[config.mk]
export PLATFORM = asap7
export DESIGN_NAME = decode_issue_stage
export DESIGN_NICKNAME = d
export VERILOG_FILES = /design/src/rtl/decode_issue_stage.sv
export SDC_FILE = /design/constraint.sdc
export NUM_CORES = 1
export LEC_CHECK = 0
export ABC_AREA = 1
export BUFFER_PORTS_ARGS = -buffer_cell BUFx2_ASAP7_75t_R
export CAP_MARGIN = 20
export CELL_PAD_IN_SITES_DETAIL_PLACEMENT = 1
export CELL_PAD_IN_SITES_GLOBAL_PLACEMENT = 1
export CORE_MARGIN = 1.5
export CORE_UTILIZATION = 48
export CORNER = BC
export CTS_BUF_LIST = BUFx8_ASAP7_75t_R
export CTS_CLUSTER_SIZE = 14
export DETAILED_ROUTE_END_ITERATION = 12
export PLACE_DENSITY = 0.93
export SLEW_MARGIN = 20
export SYNTH_ARGS = -nofsm -noshare
export SYNTH_HDL_FRONTEND = slang
export SYNTH_SLANG_ARGS = --single-unit
[constraint.sdc]
# times in ps, capacitances in fF
create_clock -name clk -period 270 [get_ports clk]
set_input_delay 0 -clock clk [delete_from_list [all_inputs] [get_ports clk]]
set_output_delay 0 -clock clk [all_outputs]
set_load 5 [all_outputs]
[src/rtl/decode_issue_stage.sv]
// Registered decode/issue stage for the 8-bit NAND CPU: one-entry slot with valid/ready
// handshake, per-register scoreboard interlock, halt tracking and flush.
module decode_issue_stage #(
  parameter int PC_W     = 8,
  parameter int WB_PORTS = 2,
  parameter bit SB_EN    = 1'b1
) (
  input  logic                  clk,
  input  logic                  n_rst,
  input  logic                  in_valid,
  output logic                  in_ready,
  input  logic [7:0]            in_instr,
  input  logic [PC_W-1:0]       in_pc,
  input  logic                  flush,
  output logic                  out_valid,
  input  logic                  out_ready,
  output logic [PC_W-1:0]       out_pc,
  output logic                  use_ra,
  output logic                  use_rt,
  output logic                  use_rw,
  output logic                  read_ps,
  output logic                  write_ps,
  output logic                  use_immdt,
  output logic                  mem_access,
  output logic                  jump,
  output logic                  branch,
  output logic                  interrupt,
  output logic                  halt,
  output logic [3:0]            rt_addr,
  output logic [3:0]            rw_addr,
  output logic [3:0]            immdt,
  output logic [1:0]            shift,
  output logic                  mem_op,
  output logic [2:0]            alu_op,
  input  logic [WB_PORTS-1:0]   wb_valid,
  input  logic [4*WB_PORTS-1:0] wb_addr,
  input  logic                  ps_wb,
  output logic                  halted
);
  localparam logic [2:0] ALU_CLR = 3'd0, ALU_CP = 3'd1, ALU_NAND = 3'd2, ALU_LS = 3'd3,
                         ALU_RS = 3'd4, ALU_EQ = 3'd5, ALU_NE = 3'd6, ALU_LI = 3'd7;

  typedef struct packed {
    logic       use_ra, use_rt, use_rw, read_ps, write_ps, use_immdt;
    logic       mem_access, jump, branch, interrupt, halt;
    logic [3:0] rt_addr, rw_addr, immdt;
    logic [1:0] shift;
    logic       mem_op;
    logic [2:0] alu_op;
  } dec_t;

  dec_t            w_dec, r_dec;
  logic            r_slot_v, r_ps_pend, r_halted;
  logic [PC_W-1:0] r_pc;
  logic [15:0]     r_pend, w_clr, w_set;
  logic            w_hazard, w_issue, w_accept;

  always_comb begin
    w_dec         = '0;
    w_dec.rt_addr = in_instr[3:0];
    w_dec.immdt   = in_instr[3:0];
    w_dec.shift   = in_instr[5:4];
    case (in_instr[7:4])
      4'h0: if (in_instr[3:0] == 4'h0) begin
              w_dec.use_rw = 1'b1; w_dec.alu_op = ALU_CLR;
            end else begin
              w_dec.use_ra = 1'b1; w_dec.use_rw = 1'b1;
              w_dec.rw_addr = in_instr[3:0]; w_dec.alu_op = ALU_CP;
            end
      4'h1: begin w_dec.use_ra = 1'b1; w_dec.use_rt = 1'b1; w_dec.use_rw = 1'b1; w_dec.alu_op = ALU_NAND; end
      4'h2: begin w_dec.use_ra = 1'b1; w_dec.use_rt = 1'b1; w_dec.use_rw = 1'b1; w_dec.alu_op = ALU_LS; end
      4'h3: begin w_dec.use_ra = 1'b1; w_dec.use_rt = 1'b1; w_dec.use_rw = 1'b1; w_dec.alu_op = ALU_RS; end
      4'h4, 4'h5: begin
              w_dec.use_ra = 1'b1; w_dec.use_rt = 1'b1; w_dec.write_ps = 1'b1;
              w_dec.alu_op = in_instr[4] ? ALU_NE : ALU_EQ;
            end
      4'h6: begin w_dec.use_rt = 1'b1; w_dec.read_ps = 1'b1; w_dec.branch = 1'b1; end
      4'h7: begin
              w_dec.use_rt = 1'b1; w_dec.use_rw = 1'b1;
              w_dec.rw_addr = in_instr[3:0]; w_dec.jump = 1'b1;
            end
      4'h8, 4'h9, 4'hA, 4'hB: begin
              w_dec.use_ra = 1'b1; w_dec.use_rw = 1'b1; w_dec.use_immdt = 1'b1; w_dec.alu_op = ALU_LI;
            end
      4'hC: begin w_dec.use_rt = 1'b1; w_dec.use_rw = 1'b1; w_dec.mem_access = 1'b1; end
      4'hD: begin w_dec.use_ra = 1'b1; w_dec.use_rt = 1'b1; w_dec.mem_access = 1'b1; w_dec.mem_op = 1'b1; end
      4'hE: begin w_dec.use_immdt = 1'b1; w_dec.interrupt = 1'b1; end
      default: begin w_dec.use_immdt = 1'b1; w_dec.halt = 1'b1; end
    endcase
  end

  // ra is hardwired to r0; the rw term guards against write-after-write
  assign w_hazard = (r_dec.use_ra && r_pend[0]) || (r_dec.use_rt && r_pend[r_dec.rt_addr]) ||
                    (r_dec.read_ps && r_ps_pend) || (r_dec.use_rw && r_pend[r_dec.rw_addr]);
  assign out_valid = r_slot_v && !(SB_EN && w_hazard);
  assign w_issue   = out_valid && out_ready;
  // a HLT leaving the slot must not let a follower in behind it
  assign in_ready  = !r_halted && !flush && (!r_slot_v || (w_issue && !r_dec.halt));
  assign w_accept  = in_valid && in_ready;

  always_comb begin
    w_clr = '0;
    w_set = '0;
    for (int k = 0; k < WB_PORTS; k++)
      if (wb_valid[k]) w_clr[wb_addr[4*k +: 4]] = 1'b1;
    if (w_issue && r_dec.use_rw) w_set[r_dec.rw_addr] = 1'b1;
  end

  always_ff @(posedge clk or negedge n_rst) begin
    if (!n_rst) begin
      r_slot_v  <= 1'b0;
      r_dec     <= '0;
      r_pc      <= '0;
      r_pend    <= '0;
      r_ps_pend <= 1'b0;
      r_halted  <= 1'b0;
    end else begin
      r_pend    <= (r_pend & ~w_clr) | w_set;
      r_ps_pend <= (r_ps_pend && !ps_wb) || (w_issue && r_dec.write_ps);
      if (w_issue && r_dec.halt) r_halted <= 1'b1;
      if (flush) r_slot_v <= 1'b0;
      else if (w_accept) begin
        r_slot_v <= 1'b1;
        r_dec    <= w_dec;
        r_pc     <= in_pc;
      end else if (w_issue) r_slot_v <= 1'b0;
    end
  end

  assign out_pc     = r_pc;
  assign use_ra     = r_dec.use_ra;
  assign use_rt     = r_dec.use_rt;
  assign use_rw     = r_dec.use_rw;
  assign read_ps    = r_dec.read_ps;
  assign write_ps   = r_dec.write_ps;
  assign use_immdt  = r_dec.use_immdt;
  assign mem_access = r_dec.mem_access;
  assign jump       = r_dec.jump;
  assign branch     = r_dec.branch;
  assign interrupt  = r_dec.interrupt;
  assign halt       = r_dec.halt;
  assign rt_addr    = r_dec.rt_addr;
  assign rw_addr    = r_dec.rw_addr;
  assign immdt      = r_dec.immdt;
  assign shift      = r_dec.shift;
  assign mem_op     = r_dec.mem_op;
  assign alu_op     = r_dec.alu_op;
  assign halted     = r_halted;
endmodule
==> results of run 1 <==
==> layout by cell type, fill, tap and decap left out, types with 8 or more instances in the layout <==
| master | Yosys | routed |
|---|---|---|
| AOI21x1_ASAP7_75t_R | 22 | 22 |
| NAND3x2_ASAP7_75t_R | 28 | 29 |
| BUFx2_ASAP7_75t_R | 13 | 110 |
| BUFx3_ASAP7_75t_R | 4 | 11 |
| NOR2x2_ASAP7_75t_R | 3 | 9 |
| AND2x2_ASAP7_75t_R | 14 | 14 |
| NAND2x1_ASAP7_75t_R | 35 | 34 |
| NOR2x1_ASAP7_75t_R | 42 | 36 |
| DFFASRHQNx1_ASAP7_75t_R | 51 | 51 |
| AO221x1_ASAP7_75t_R | 19 | 19 |
| INVx1_ASAP7_75t_R | 80 | 76 |
| AND3x1_ASAP7_75t_R | 15 | 15 |
| TIEHIx1_ASAP7_75t_R | 1 | 51 |
| OAI21x1_ASAP7_75t_R | 68 | 68 |
| NAND2x2_ASAP7_75t_R | 36 | 37 |
| BUFx6f_ASAP7_75t_R | 5 | 12 |
| INVx2_ASAP7_75t_R | 5 | 8 |
==> synth_stat cells, drive strengths merged <==
cell type	n	area, um^2
AND2	14	1.22
AND3	15	1.31
AO21	8	0.714
AO221	19	2.77
AO32	1	0.117
AOI21	22	2.57
AOI211	2	0.350
BUF	30	3.69
DFFASRHQN	51	19.3
INV	86	3.88
NAND2	71	8.31
NAND3	35	9.29
NOR2	45	4.11
OA21	2	0.204
OAI21	68	7.93
OAI22	1	0.146
OR4	1	0.102
TIEHI	1	0.0437
==> worst paths after layout <==
kind                                         from                     to  slack, ps  cells past startpoint
max                        rw_addr[0]$_DFFE_PN0P_               in_ready        -11                     13
min reg2reg                 out_pc[7]$_DFFE_PN0P_  out_pc[7]$_DFFE_PN0P_         47                      3
min in group asynchronous                   n_rst  out_pc[6]$_DFFE_PN0P_          4                      2
max in group asynchronous                   n_rst    r_pend[3]$_DFF_PN0_        229                      2
max reg2reg                rw_addr[0]$_DFFE_PN0P_   immdt[3]$_DFFE_PN0P_         -9                     15
min                                   wb_valid[0]   r_pend[14]$_DFF_PN0_          2                      4
==> report_power, final <==
group	internal [mW]	switching, mW
clock network	0.0902	0.107
logic	0.412	0.799
registers	0.353	0.0668
==> worst register-to-register path, delay by kind of cell, from the launching register on <==
kind / cells / stage delay (ps)
AOI/OAI and AO/OA: 4 / 48
buffers and inverters: 4 / 79
DFF: 1 / 55
and+or+nand+nor: 7 / 92
==> state kept, by name, indices dropped and copies added, names as in the netlist <==
signal	count
interrupt	1
rw_addr	4
jump	1
branch	1
r_ps_pend	1
use_ra	1
r_pend	16
mem_access	1
write_ps	1
halt	1
use_immdt	1
use_rt	1
immdt	4
shift	2
use_rw	1
r_slot_v	1
out_pc	8
mem_op	1
alu_op	3
halted	1
==> cell type report <==
class	instances	share of cell area [%]
Clock inverter	3	0.287
Inverter	86	4.97
Clock buffer	5	1.08
Multi-Input combinational cell	304	48.9
Sequential cell	51	23.8
Tie cell	51	2.75
Timing Repair Buffer	141	15.1
Tap cell	86	3.09
==> what timing repair did <==
item | CTS | global route
setup buffers | 3 | 8
resized for setup | 6 | 39
setup endpoints to repair | 19 | 50
hold buffers | 40 | 0
gates cloned | 2 | 2
pin swaps | 0 | 9
hold endpoints to repair | 38 | 0
==> through the flow <==
step,utilization [%],hold slack [ps],TNS (ps)
final,59.7,1.86,-155
after global routing,59.7,1.73,-368
after CTS,57.9,0.133,0
after detailed placement,54.4,8.56,0
after global placement,54.4,8.35,0
after floorplan,-,-16.9,0
==> cells by family (layout without fill, tap and decap cells) <==
group,count (synthesis),in the layout,synth area share (%)
simple gates,181,181,36.8
compound gates,123,123,22.4
buf+inv,116,235,11.4
flops,51,51,29.3
other cells,1,51,0.0662
==> routing by layer <==
metal  wire (um)  global-route usage, %
M7             0                      0
M2           612                   21.2
M5            81                   3.05
M6             0                      0
M4           221                   2.53
M3          1180                   24.1
==> out/metrics.json, run 1 <==
{
  "synthesis": {
    "synth_cell_type_count": 29,
    "post_synth.cell_area_avg_um2": 0.140,
    "netlist_area_um2": 66.1,
    "syn-instance-count": 472,
    "synth.yosys.seq_area_share_pct": 29.3,
    "yosys_warnings": 1,
    "synth.ff_latch_count": 51
  },
  "critical_path": {
    "worstPathArrival_ps": 281,
    "endpoint_kind": "output port",
    "timing.critical_path.fanout_max": 5,
    "cp_slowest_cell": "DFFASRHQNx1_ASAP7_75t_R",
    "critical_path_class": "flop to output port",
    "critical_path.startpoint_type": "flop",
    "path_cells": "BUFx10 > NOR2x2 > INVx2 > AOI21x1 > OAI21x1 > NAND2x1 > OAI21x1 > NAND2x2 > NOR2x2 > NAND3x1 > AOI21x1 > BUFx10 > BUFx6f",
    "cp_slowest_stage_delay_ps": 55,
    "timing.critical_path.max_delay_family": "buffers and inverters",
    "timing.critical_path.buf_inv": 4,
    "required_ps": 270
  },
  "job": {
    "max-cap-violations": 0
  },
  "drt": {
    "wl_per_cell_um": 2.88,
    "totalWireLength_um": 2100,
    "drt_first_pass_iters": 4,
    "ant_nets": 0,
    "drt-initial-drc-count": 131,
    "drc": 0,
    "route.vias.total": 5298,
    "route.detailed.vias_per_inst": 7.29
  },
  "timing": {
    "fmax_mhz": 3560,
    "post-route-min-period_ps": 281,
    "max_clock_skew_ps": 3.50,
    "drv_slew": 0,
    "rsz0062_at_grt": "true",
    "report.final.hold_viol_count": 0,
    "report.final.setup_viol": 34,
    "slew_headroom_pct": 43.0,
    "tightestPinTransition_ps": 182,
    "final_min_period_over_clock_period_pct": 104,
    "final_critical_path_setup_slack_ps": -10.5
  },
  "clock_tree": {
    "clk_pin_slew_worst_paths_ps": 16,
    "cts_inserted_buffers": 5,
    "clk_latency_ps": 40,
    "cts.root.buffer_cell": "BUFx8_ASAP7_75t_R",
    "cts.sink_count": 51,
    "cts_max_level": 2,
    "max-clock-path-buffers": 2,
    "tritoncts": "done"
  },
  "floorplanning": {
    "die_height_um": 14.7,
    "core_area_um2": 136,
    "floorplan.die_area_um2": 217,
    "rows": 43,
    "fp.dieW_um": 14.7,
    "num_io_pins": 72,
    "starting_density_of_the_core_pct": 48.6
  },
  "pwr": {
    "vdd_drop_max_mv": 8.43,
    "power.density_nw_per_um2": 22500,
    "p_leak_nw": 44.5,
    "totalPowerFinal_mw": 1.83
  },
  "finish": {
    "num-fill-cells": 994,
    "layout-area-overhead-vs-synth_pct": 22.8,
    "stdcell_count": 727,
    "nNetsFinal": 672,
    "finalInstanceArea_um2": 81.2,
    "drive_gt1_share_pct": 39.2,
    "num_antenna_cells": 0,
    "area_of_the_multi_input_gates_um2": 39.7,
    "sequential_standard_cell_area_um2": 19.3
  },
  "placed_design": {
    "gpl.final_weighted_congestion": 0.542,
    "place_hpwl_um": 1240,
    "post-place-ws_ps": 1.27,
    "dpl-instance-area_um2": 74.0,
    "dp.cells": 664,
    "place.port_buffers": 71
  },
  "global_routing": {
    "pin_count_of_the_biggest_net_entering_global_routing": 52,
    "grt_pass1_wl_um": 2820,
    "grt.overflow.total": 0,
    "grt_pass1_vias": 4997,
    "global_route.usage.total_pct": 10.6
  },
  "status": {
    "violations": "negative setup slack",
    "status": "complete, but fails checks"
  },
  "worst_hold_path": {
    "timing.hold.worst.class": "input pin to flop"
  }
}
(Power assumes the default switching activity.)
==> run 2, diff against run 1 <==
Settings changed: REMOVE_ABC_BUFFERS from default to 1.
==> run 2 against run 1 <==
  * The run now ends clean
  * Utilization shrank 1.2 points
  * Sequential share of layout area increased by 0.49 points
  * Final cell count down 0.83%
  * Clock power rose by 9%
  * First-iteration DRC count fell by 6.1%
  * Worst setup slack better by 12 ps
  * Maximum frequency grew 4.4%
  * Global-route usage shrank 0.96 points
  * Largest cell class unchanged
  * Highest routed layer unchanged
==> out/metrics.json, run 2 (same netlist as run 1, synthesis figures left out) <==
{
  "status": {
    "status": {"value": "complete, no violations", "change": "was complete, but fails checks"}
  },
  "pwr": {
    "swShare": {"value": 51.5, "unit": "%", "change": "was 53.2%"},
    "switchingPower": {"value": 0.909, "unit": "mW", "change": "was 0.973 mW"},
    "power.sequential.fraction": {"value": 23.3, "unit": "%", "change": "was 23.0%"},
    "p_leak": {"value": 42.8, "unit": "nW", "change": "was 44.5 nW"},
    "intPower": {"value": 0.855, "unit": "mW", "change": "about the same"},
    "clock_power_share": {"value": 12.1, "unit": "%", "change": "was 10.8%"},
    "power.density": {"value": 22200, "unit": "nW/um^2", "change": "was 22,500 nW/um^2"},
    "vdd_drop_max": {"value": 6.30, "unit": "mV", "change": "was 8.43 mV"},
    "pwr-share-comb": {"value": 64.6, "unit": "%", "change": "was 66.3%"}
  },
  "drt": {
    "drc": {"value": 0, "change": "unchanged"},
    "routed_length_on_m4": {"value": 173, "unit": "um", "change": "was 221 um"},
    "routed-wl-m3": {"value": 932, "unit": "um", "change": "was 1180 um"},
    "ant_nets": {"value": 0, "change": "unchanged"},
    "route.vias.total": {"value": 4942, "change": "was 5,298"},
    "drt-initial-drc-count": {"value": 123, "change": "was 131"},
    "m2_length": {"value": 542, "unit": "um", "change": "was 612 um"},
    "totalWireLength": {"value": 1700, "unit": "um", "change": "was 2100 um"},
    "route.detailed.vias_per_inst": {"value": 6.85, "change": "was 7.29"},
    "wl_per_cell": {"value": 2.36, "unit": "um", "change": "was 2.88 um"},
    "drt_first_pass_iters": {"value": 4, "change": "unchanged"}
  },
  "critical_path": {
    "path_cells": {"value": "BUFx6f > BUFx3 > NAND2x2 > AOI21x1 > OAI21x1 > NAND2x1 > OAI21x1 > NAND2x2 > NOR2x2 > NAND3x1 > AOI21x1 > BUFx10 > NAND3x2 > NAND2x2", "change": "was BUFx10 > NOR2x2 > INVx2 > AOI21x1 > OAI21x1 > NAND2x1 > OAI21x1 > NAND2x2 > NOR2x2 > NAND3x1 > AOI21x1 > BUFx10 > BUFx6f"},
    "r2r_cells": {"value": 14, "change": "was 15"},
    "regToRegStartpoint": {"value": "rw_addr[0]$_DFFE_PN0P_", "change": "unchanged"},
    "endpoint_kind": {"value": "flop", "change": "was output port"},
    "cp_common_cell": "NAND2x2_ASAP7_75t_R",
    "critical_path.startpoint_type": {"value": "flop", "change": "unchanged"},
    "timing.critical_path.fanout_max": {"value": 9, "change": "was 5"},
    "worstPathArrival": {"value": 293, "unit": "ps", "change": "was 281 ps"},
    "regToRegSetupSlack": {"value": 1, "unit": "ps", "change": "was -9 ps"},
    "cp_slowest_stage_delay": {"value": 52, "unit": "ps", "change": "was 55 ps"},
    "r2r-end": {"value": "out_pc[0]$_DFFE_PN0P_", "change": "was immdt[3]$_DFFE_PN0P_"},
    "cp_slowest_cell": {"value": "DFFASRHQNx1_ASAP7_75t_R", "change": "unchanged"},
    "required": {"value": 295, "unit": "ps", "change": "was 270 ps"},
    "critical_path_class": {"value": "flop to flop", "change": "was flop to output port"}
  },
  "global_routing": {
    "groute.layer.m2.usage": {"value": 20.0, "unit": "%", "change": "was 21.2%"},
    "grt.overflow.total": {"value": 0, "change": "unchanged"},
    "grt-busiest-layer": {"value": "M3", "change": "unchanged"},
    "grt_pass1_wl": {"value": 2600, "unit": "um", "change": "was 2820 um"},
    "groute.layer.m4.usage": {"value": 2.31, "unit": "%", "change": "was 2.53%"},
    "pin_count_of_the_biggest_net_entering_global_routing": {"value": 52, "change": "unchanged"},
    "m3_usage": {"value": 21.9, "unit": "%", "change": "was 24.1%"},
    "global_route.usage.total": {"value": 9.60, "unit": "%", "change": "was 10.6%"},
    "grt_pass1_vias": {"value": 4784, "change": "was 4,997"}
  },
  "placed_design": {
    "place.port_buffers": {"value": 71, "change": "unchanged"},
    "place_hpwl": {"value": 1210, "unit": "um", "change": "was 1240 um"},
    "post-place-ws": {"value": 3.15, "unit": "ps", "change": "was 1.27 ps"},
    "gpl.final_weighted_congestion": {"value": 0.575, "change": "was 0.542"},
    "dp.cells": {"value": 669, "change": "was 664"},
    "dpl-instance-area": {"value": 74.5, "unit": "um^2", "change": "was 74.0 um^2"}
  },
  "timing": {
    "report.final.setup_viol": {"value": 0, "change": "was 34"},
    "tightestPinTransition": {"value": 189, "unit": "ps", "change": "was 182 ps"},
    "max_clock_skew": {"value": 2.63, "unit": "ps", "change": "was 3.50 ps"},
    "fmax": {"value": 3720, "unit": "MHz", "change": "was 3560 MHz"},
    "drv_slew": {"value": 0, "change": "unchanged"},
    "final_critical_path_setup_slack": {"value": 1.38, "unit": "ps", "change": "was -10.5 ps"},
    "post-route-min-period": {"value": 269, "unit": "ps", "change": "was 281 ps"},
    "report.final.hold_viol_count": {"value": 0, "change": "unchanged"},
    "slew_headroom": {"value": 41.0, "unit": "%", "change": "was 43.0%"},
    "final_min_period_over_clock_period": {"value": 99.5, "unit": "%", "change": "was 104%"},
    "rsz0062_at_grt": {"value": "true", "change": "unchanged"}
  },
  "floorplanning": {
    "rows": {"value": 43, "change": "unchanged"},
    "num_io_pins": {"value": 72, "change": "unchanged"},
    "floorplan.die_area": {"value": 217, "unit": "um^2", "change": "unchanged"},
    "starting_density_of_the_core": {"value": 48.6, "unit": "%", "change": "unchanged"},
    "core_area": {"value": 136, "unit": "um^2", "change": "unchanged"},
    "die_height": {"value": 14.7, "unit": "um", "change": "unchanged"},
    "fp.dieW": {"value": 14.7, "unit": "um", "change": "unchanged"}
  },
  "finish": {
    "stdcell_count": {"value": 721, "change": "was 727"},
    "finalInstanceArea": {"value": 79.5, "unit": "um^2", "change": "was 81.2 um^2"},
    "area_of_the_multi_input_gates": {"value": 39.1, "unit": "um^2", "change": "was 39.7 um^2"},
    "drive_gt1_share": {"value": 36.5, "unit": "%", "change": "was 39.2%"},
    "registers.top_by_ff_count": {"value": "r_pend", "change": "unchanged"},
    "layout-area-overhead-vs-synth": {"value": 20.4, "unit": "%", "change": "was 22.8%"},
    "nNetsFinal": {"value": 666, "change": "was 672"},
    "num_antenna_cells": {"value": 0, "change": "unchanged"},
    "num-fill-cells": {"value": 974, "change": "was 994"},
    "largest_register_ff_count": {"value": 16, "change": "unchanged"},
    "most_frequent_standard_cell_in_the_layout_excluding_fill_and_tap_cells": {"value": "BUFx2_ASAP7_75t_R", "change": "unchanged"},
    "sequential_standard_cell_area": {"value": 19.3, "unit": "um^2", "change": "unchanged"},
    "layout.cells.most_common_list": {"value": "106 x BUFx2_ASAP7_75t_R, 81 x INVx1_ASAP7_75t_R, 68 x OAI21x1_ASAP7_75t_R", "change": "was 110 x BUFx2_ASAP7_75t_R, 76 x INVx1_ASAP7_75t_R, 68 x OAI21x1_ASAP7_75t_R"}
  },
  "clock_tree": {
    "cts.sink_count": {"value": 51, "change": "unchanged"},
    "cts_inserted_buffers": {"value": 5, "change": "unchanged"},
    "cts.root.buffer_cell": {"value": "BUFx8_ASAP7_75t_R", "change": "unchanged"},
    "max-clock-path-buffers": {"value": 2, "change": "unchanged"},
    "clk_latency": {"value": 38, "unit": "ps", "change": "was 40 ps"},
    "tritoncts": {"value": "done", "change": "unchanged"},
    "cts_max_level": {"value": 2, "change": "unchanged"},
    "clk_pin_slew_worst_paths": {"value": 14, "unit": "ps", "change": "was 16 ps"}
  },
  "worst_hold_path": {
    "timing.hold.worst.class": {"value": "input pin to async pin", "change": "was input pin to flop"}
  },
  "job": {
    "max-cap-violations": {"value": 0, "change": "unchanged"}
  }
}
-- run 2: cell count changes in the layout (fill, tap and decap cells not counted), sizes merged --
cell / previous run / this run
INV: 89 / 87
BUF: 146 / 142
-- run 2: layer usage --
metal	up-vias	part of all wire, %
M4	68	10
M1	1761	-
M2	2743	32
M7	-	0
M6	0	0
M3	370	55
M5	0	3.2
-- run 2: area by class of cell --
cell class                      instances  area share, %
Timing Repair Buffer                  135           14.0
Tap cell                               86           3.15
Clock buffer                            7           1.54
Clock inverter                          1         0.0550
Multi-Input combinational cell        304           49.2
Inverter                               86           4.89
Tie cell                               51           2.80
Sequential cell                        51           24.3
-- run 2: worst max path at each step --
stage | start | endpoint | slack (ps) | depth (start not counted)
after floorplan | rw_addr[0]$_DFFE_PN0P_ | r_slot_v$_DFFE_PN0P_ | -281 | 11
after global placement | rw_addr[0]$_DFFE_PN0P_ | alu_op[2]$_DFFE_PN0P_ | 8 | 14
after detailed placement | rw_addr[0]$_DFFE_PN0P_ | alu_op[2]$_DFFE_PN0P_ | 3 | 14
after CTS | immdt[0]$_DFFE_PN0P_ | in_ready | 1 | 12
after global routing | rw_addr[0]$_DFFE_PN0P_ | in_ready | -8 | 13
final | rw_addr[0]$_DFFE_PN0P_ | out_pc[0]$_DFFE_PN0P_ | 1 | 14
-- run 2: critical path: cells and delay by family, from the launching register on --
family | cells | cell delay (ps)
buf+inv | 3 | 63
compound gates | 4 | 57
simple gates | 7 | 67
flops | 1 | 52
-- run 2: power groups by stage --
stage	clock (mW)	combinational, mW	sequential (mW)
4_1_cts	0.213	1.12	0.409
5_1_grt	0.220	1.18	0.415
6_report	0.214	1.14	0.411
3_3_place_gp	0	1.07	0.411
3_5_place_dp	0	1.09	0.415
2_1_floorplan	0	0.829	0.429
-- run 2: what timing repair did --
action                     4_1_cts  5_1_grt
hold endpoints to repair        28        0
gates cloned                     0        1
resized for setup                4        8
pin swaps                        0        2
hold buffers                    36        0
setup endpoints to repair        1       37
setup buffers                    4        3
-- run 2: metrics by stage --
| stage | hold WS (ps) | power [mW] | util, % | TNS, ps |
|---|---|---|---|---|
| 3_3_place_gp | 7.64 | 1.48 | 54.8 | 0 |
| 2_1_floorplan | -16.9 | 1.26 | - | -9808 |
| 6_report | 0.0267 | 1.76 | 58.5 | 0 |
| 3_5_place_dp | 7.73 | 1.50 | 54.8 | 0 |
| 4_1_cts | 0.348 | 1.74 | 58.0 | 0 |
| 5_1_grt | 1.92 | 1.82 | 58.5 | -115 |
==> run 3, diff against run 2 <==
Settings changed: SETUP_SLACK_MARGIN from default to 2.0.
==> run 3 against run 2 <==
  * Final cell count up 0.14%
  * Routed wire length down 1.1%
  * Maximum frequency up 0.85%
  * Power about the same
  * Clock skew up 0.24 ps
  * Worst setup slack better by 2.3 ps
  * First-iteration DRC count down 5.7%
  * Combinational power about the same
  * Critical path depth down 1
  * Clock power about the same
  * Clock-buffer cell count unchanged
  * Critical endpoint is now in_ready
  * Largest cell class unchanged
  * Largest power group unchanged
  * Highest routed layer unchanged
==> out/metrics.json, run 3 (same netlist as run 1, synthesis figures left out) <==
{
  "pwr": {
    "power.density": {"value": 22200, "unit": "nW/um^2", "change": "about the same"},
    "swShare": {"value": 51.5, "unit": "%", "change": "about the same"},
    "power.sequential.fraction": {"value": 23.3, "unit": "%", "change": "about the same"},
    "intPower": {"value": 0.856, "unit": "mW", "change": "was 0.855 mW"},
    "pwr-share-comb": {"value": 64.6, "unit": "%", "change": "about the same"},
    "p_leak": {"value": 43.0, "unit": "nW", "change": "was 42.8 nW"},
    "vdd_drop_max": {"value": 6.29, "unit": "mV", "change": "was 6.30 mV"},
    "clock_power_share": {"value": 12.1, "unit": "%", "change": "about the same"},
    "totalPowerFinal": {"value": 1.77, "unit": "mW", "change": "was 1.76 mW"},
    "switchingPower": {"value": 0.910, "unit": "mW", "change": "was 0.909 mW"}
  },
  "timing": {
    "rsz0062_at_grt": {"value": "true", "change": "unchanged"},
    "report.final.hold_viol_count": {"value": 0, "change": "unchanged"},
    "final_min_period_over_clock_period": {"value": 98.7, "unit": "%", "change": "was 99.5%"},
    "max_clock_skew": {"value": 2.87, "unit": "ps", "change": "was 2.63 ps"},
    "report.final.setup_viol": {"value": 0, "change": "unchanged"},
    "drv_slew": {"value": 0, "change": "unchanged"},
    "tightestPinTransition": {"value": 183, "unit": "ps", "change": "was 189 ps"},
    "setup_tns": {"value": 0, "unit": "ps", "change": "unchanged"},
    "post-route-min-period": {"value": 266, "unit": "ps", "change": "was 269 ps"},
    "slew_headroom": {"value": 42.8, "unit": "%", "change": "was 41.0%"},
    "fmax": {"value": 3750, "unit": "MHz", "change": "was 3720 MHz"}
  },
  "clock_tree": {
    "clk_latency": {"value": 38, "unit": "ps", "change": "about the same"},
    "cts_inserted_buffers": {"value": 5, "change": "unchanged"},
    "tritoncts": {"value": "done", "change": "unchanged"},
    "max-clock-path-buffers": {"value": 2, "change": "unchanged"},
    "cts.sink_count": {"value": 51, "change": "unchanged"},
    "clk_pin_slew_worst_paths": {"value": 14, "unit": "ps", "change": "about the same"},
    "cts.root.buffer_cell": {"value": "BUFx8_ASAP7_75t_R", "change": "unchanged"},
    "cts_max_level": {"value": 2, "change": "unchanged"}
  },
  "finish": {
    "area_of_the_multi_input_gates": {"value": 39.1, "unit": "um^2", "change": "unchanged"},
    "finalInstanceArea": {"value": 79.7, "unit": "um^2", "change": "was 79.5 um^2"},
    "registers.top_by_ff_count": {"value": "r_pend", "change": "unchanged"},
    "nNetsFinal": {"value": 667, "change": "was 666"},
    "num-fill-cells": {"value": 973, "change": "was 974"},
    "layout.cells.most_common_list": {"value": "106 x BUFx2_ASAP7_75t_R, 81 x INVx1_ASAP7_75t_R, 68 x OAI21x1_ASAP7_75t_R", "change": "unchanged"},
    "layout-area-overhead-vs-synth": {"value": 20.5, "unit": "%", "change": "was 20.4%"},
    "stdcell_count": {"value": 722, "change": "was 721"},
    "most_frequent_standard_cell_in_the_layout_excluding_fill_and_tap_cells": {"value": "BUFx2_ASAP7_75t_R", "change": "unchanged"},
    "drive_gt1_share": {"value": 36.6, "unit": "%", "change": "was 36.5%"},
    "layout.core_utilization": {"value": 58.6, "unit": "%", "change": "was 58.5%"},
    "sequential_standard_cell_area": {"value": 19.3, "unit": "um^2", "change": "unchanged"},
    "largest_register_ff_count": {"value": 16, "change": "unchanged"},
    "num_antenna_cells": {"value": 0, "change": "unchanged"}
  },
  "critical_path": {
    "required": {"value": 270, "unit": "ps", "change": "was 295 ps"},
    "endpoint_kind": {"value": "output port", "change": "was flop"},
    "critical_path_class": {"value": "flop to output port", "change": "was flop to flop"},
    "path_cells": {"value": "BUFx6f > NOR2x1 > INVx1 > AOI21x1 > OAI21x1 > NAND2x1 > OAI21x1 > NAND2x2 > NOR2x2 > NAND3x1 > AOI21x1 > BUFx6f > BUFx3", "change": "was BUFx6f > BUFx3 > NAND2x2 > AOI21x1 > OAI21x1 > NAND2x1 > OAI21x1 > NAND2x2 > NOR2x2 > NAND3x1 > AOI21x1 > BUFx10 > NAND3x2 > NAND2x2"},
    "timing.critical_path.fanout_max": {"value": 8, "change": "was 9"},
    "worstPathArrival": {"value": 266, "unit": "ps", "change": "was 293 ps"},
    "critical_path.startpoint": {"value": "rw_addr[0]$_DFFE_PN0P_", "change": "unchanged"},
    "timing.critical_path.max_delay_family": {"value": "buffers and inverters", "change": "was simple AND/OR/NAND/NOR gates"},
    "cp_slowest_cell": {"value": "DFFASRHQNx1_ASAP7_75t_R", "change": "unchanged"},
    "timing.critical_path.buf_inv": {"value": 4, "change": "was 3"},
    "cp_slowest_stage_delay": {"value": 51, "unit": "ps", "change": "was 52 ps"},
    "critical_path.startpoint_type": {"value": "flop", "change": "unchanged"},
    "regToRegStartpoint": {"value": "rw_addr[0]$_DFFE_PN0P_", "change": "unchanged"}
  },
  "floorplanning": {
    "starting_density_of_the_core": {"value": 48.6, "unit": "%", "change": "unchanged"},
    "die_height": {"value": 14.7, "unit": "um", "change": "unchanged"},
    "floorplan.die_area": {"value": 217, "unit": "um^2", "change": "unchanged"},
    "fp.dieW": {"value": 14.7, "unit": "um", "change": "unchanged"},
    "num_io_pins": {"value": 72, "change": "unchanged"},
    "rows": {"value": 43, "change": "unchanged"},
    "core_area": {"value": 136, "unit": "um^2", "change": "unchanged"}
  },
  "drt": {
    "wl_per_cell": {"value": 2.33, "unit": "um", "change": "was 2.36 um"},
    "drt_first_pass_iters": {"value": 4, "change": "unchanged"},
    "totalWireLength": {"value": 1690, "unit": "um", "change": "was 1700 um"},
    "drt-initial-drc-count": {"value": 116, "change": "was 123"},
    "ant_nets": {"value": 0, "change": "unchanged"},
    "drc": {"value": 0, "change": "unchanged"},
    "route.detailed.vias_per_inst": {"value": 6.79, "change": "was 6.85"},
    "route.vias.total": {"value": 4901, "change": "was 4,942"}
  },
  "job": {
    "max-cap-violations": {"value": 0, "change": "unchanged"}
  },
  "status": {
    "status": {"value": "complete, no violations", "change": "unchanged"}
  },
  "global_routing": {
    "grt.overflow.total": {"value": 0, "change": "unchanged"},
    "pin_count_of_the_biggest_net_entering_global_routing": {"value": 52, "change": "unchanged"},
    "grt_pass1_vias": {"value": 4825, "change": "was 4,784"},
    "grt_pass1_wl": {"value": 2630, "unit": "um", "change": "was 2600 um"},
    "global_route.usage.total": {"value": 9.74, "unit": "%", "change": "was 9.60%"}
  },
  "placed_design": {
    "place_hpwl": {"value": 1210, "unit": "um", "change": "unchanged"},
    "place.port_buffers": {"value": 71, "change": "unchanged"},
    "dpl-instance-area": {"value": 74.5, "unit": "um^2", "change": "unchanged"},
    "gpl.final_weighted_congestion": {"value": 0.575, "change": "unchanged"},
    "dp.cells": {"value": 669, "change": "unchanged"}
  },
  "worst_hold_path": {
    "timing.hold.worst.class": {"value": "input pin to async pin", "change": "unchanged"}
  }
}
[run 3: cell count changes in the layout (fill, tap and decap cells not counted)]
cell / before / now
BUFx10_ASAP7_75t_R: 1 / 0
BUFx3_ASAP7_75t_R: 14 / 13
BUFx6f_ASAP7_75t_R: 13 / 15
BUFx5_ASAP7_75t_R: 1 / 0
BUFx4f_ASAP7_75t_R: 0 / 2
[run 3: cell type report]
type	instances	share of cell area, %
multi-input cells	304	49.1
well taps	86	3.15
clock buffers	7	1.54
flip-flops and latches	51	24.3
inverters	86	4.89
tie cells	51	2.80
repair buffers	136	14.2
clock inverters	1	0.0549
[run 3: power by group through the flow]
stage	registers [mW]	logic, mW	clock network (mW)
2_1_floorplan	0.429	0.829	0
3_3_place_gp	0.411	1.07	0
3_5_place_dp	0.415	1.09	0
4_1_cts	0.410	1.13	0.213
5_1_grt	0.415	1.19	0.221
6_report	0.411	1.14	0.214
[run 3: metal layers]
| layer | up-vias | wire length [um] | track usage [%] | share of wire (%) |
|---|---|---|---|---|
| M7 | - | 0 | 0 | 0 |
| M6 | 0 | 0 | 0 | 0 |
| M5 | 0 | 55 | 2.15 | 3.3 |
| M4 | 60 | 195 | 2.51 | 12 |
| M3 | 382 | 908 | 22.1 | 54 |
| M2 | 2694 | 525 | 20.2 | 31 |
| M1 | 1765 | - | - | - |
[run 3: per-stage QoR]
| stage | hold WS (ps) | setup slack [ps] |
|---|---|---|
| after floorplan | -16.9 | -281 |
| after global placement | 7.64 | 8.28 |
| after detailed placement | 7.73 | 3.15 |
| after CTS | 0.348 | 3.20 |
| after global routing | 1.92 | -6.65 |
| final | 0.525 | 3.63 |
[run 3: worst reg2reg max path: stages, from the launching register on]
cell and delay (ps):
DFFASRHQNx1_ASAP7_75t_R 51, BUFx6f_ASAP7_75t_R 22, BUFx6f_ASAP7_75t_R 17, NAND2x2_ASAP7_75t_R 9
AOI21x1_ASAP7_75t_R 10, OAI21x1_ASAP7_75t_R 13, NAND2x1_ASAP7_75t_R 9, OAI21x1_ASAP7_75t_R 13
NAND2x2_ASAP7_75t_R 9, NOR2x2_ASAP7_75t_R 9, NAND3x1_ASAP7_75t_R 8, AOI21x1_ASAP7_75t_R 21
BUFx6f_ASAP7_75t_R 24, NAND3x2_ASAP7_75t_R 26, NAND2x2_ASAP7_75t_R 12
[run 3: path summary, 6_finish.rpt]
path | to | slack, ps | depth (start not counted)
min reg2reg | mem_op$_DFFE_PN0P_ | 47 | 3
min | r_pend[5]$_DFF_PN0_ | 0.5 | 2
max reg2reg | out_pc[0]$_DFFE_PN0P_ | 5 | 14
max in group asynchronous | shift[1]$_DFFE_PN0P_ | 229 | 2
max | in_ready | 4 | 13
min in group clk | r_ps_pend$_DFF_PN0_ | 1 | 5
[run 3: what timing repair did]
| action | in CTS | in global routing |
|---|---|---|
| cloned | 1 | 1 |
| hold buffers | 36 | 0 |
| pin swaps | 0 | 1 |
| setup buffers | 5 | 2 |
| setup endpoints to repair | 5 | 42 |
| hold endpoints to repair | 28 | 0 |
| gates resized for setup | 9 | 3 |
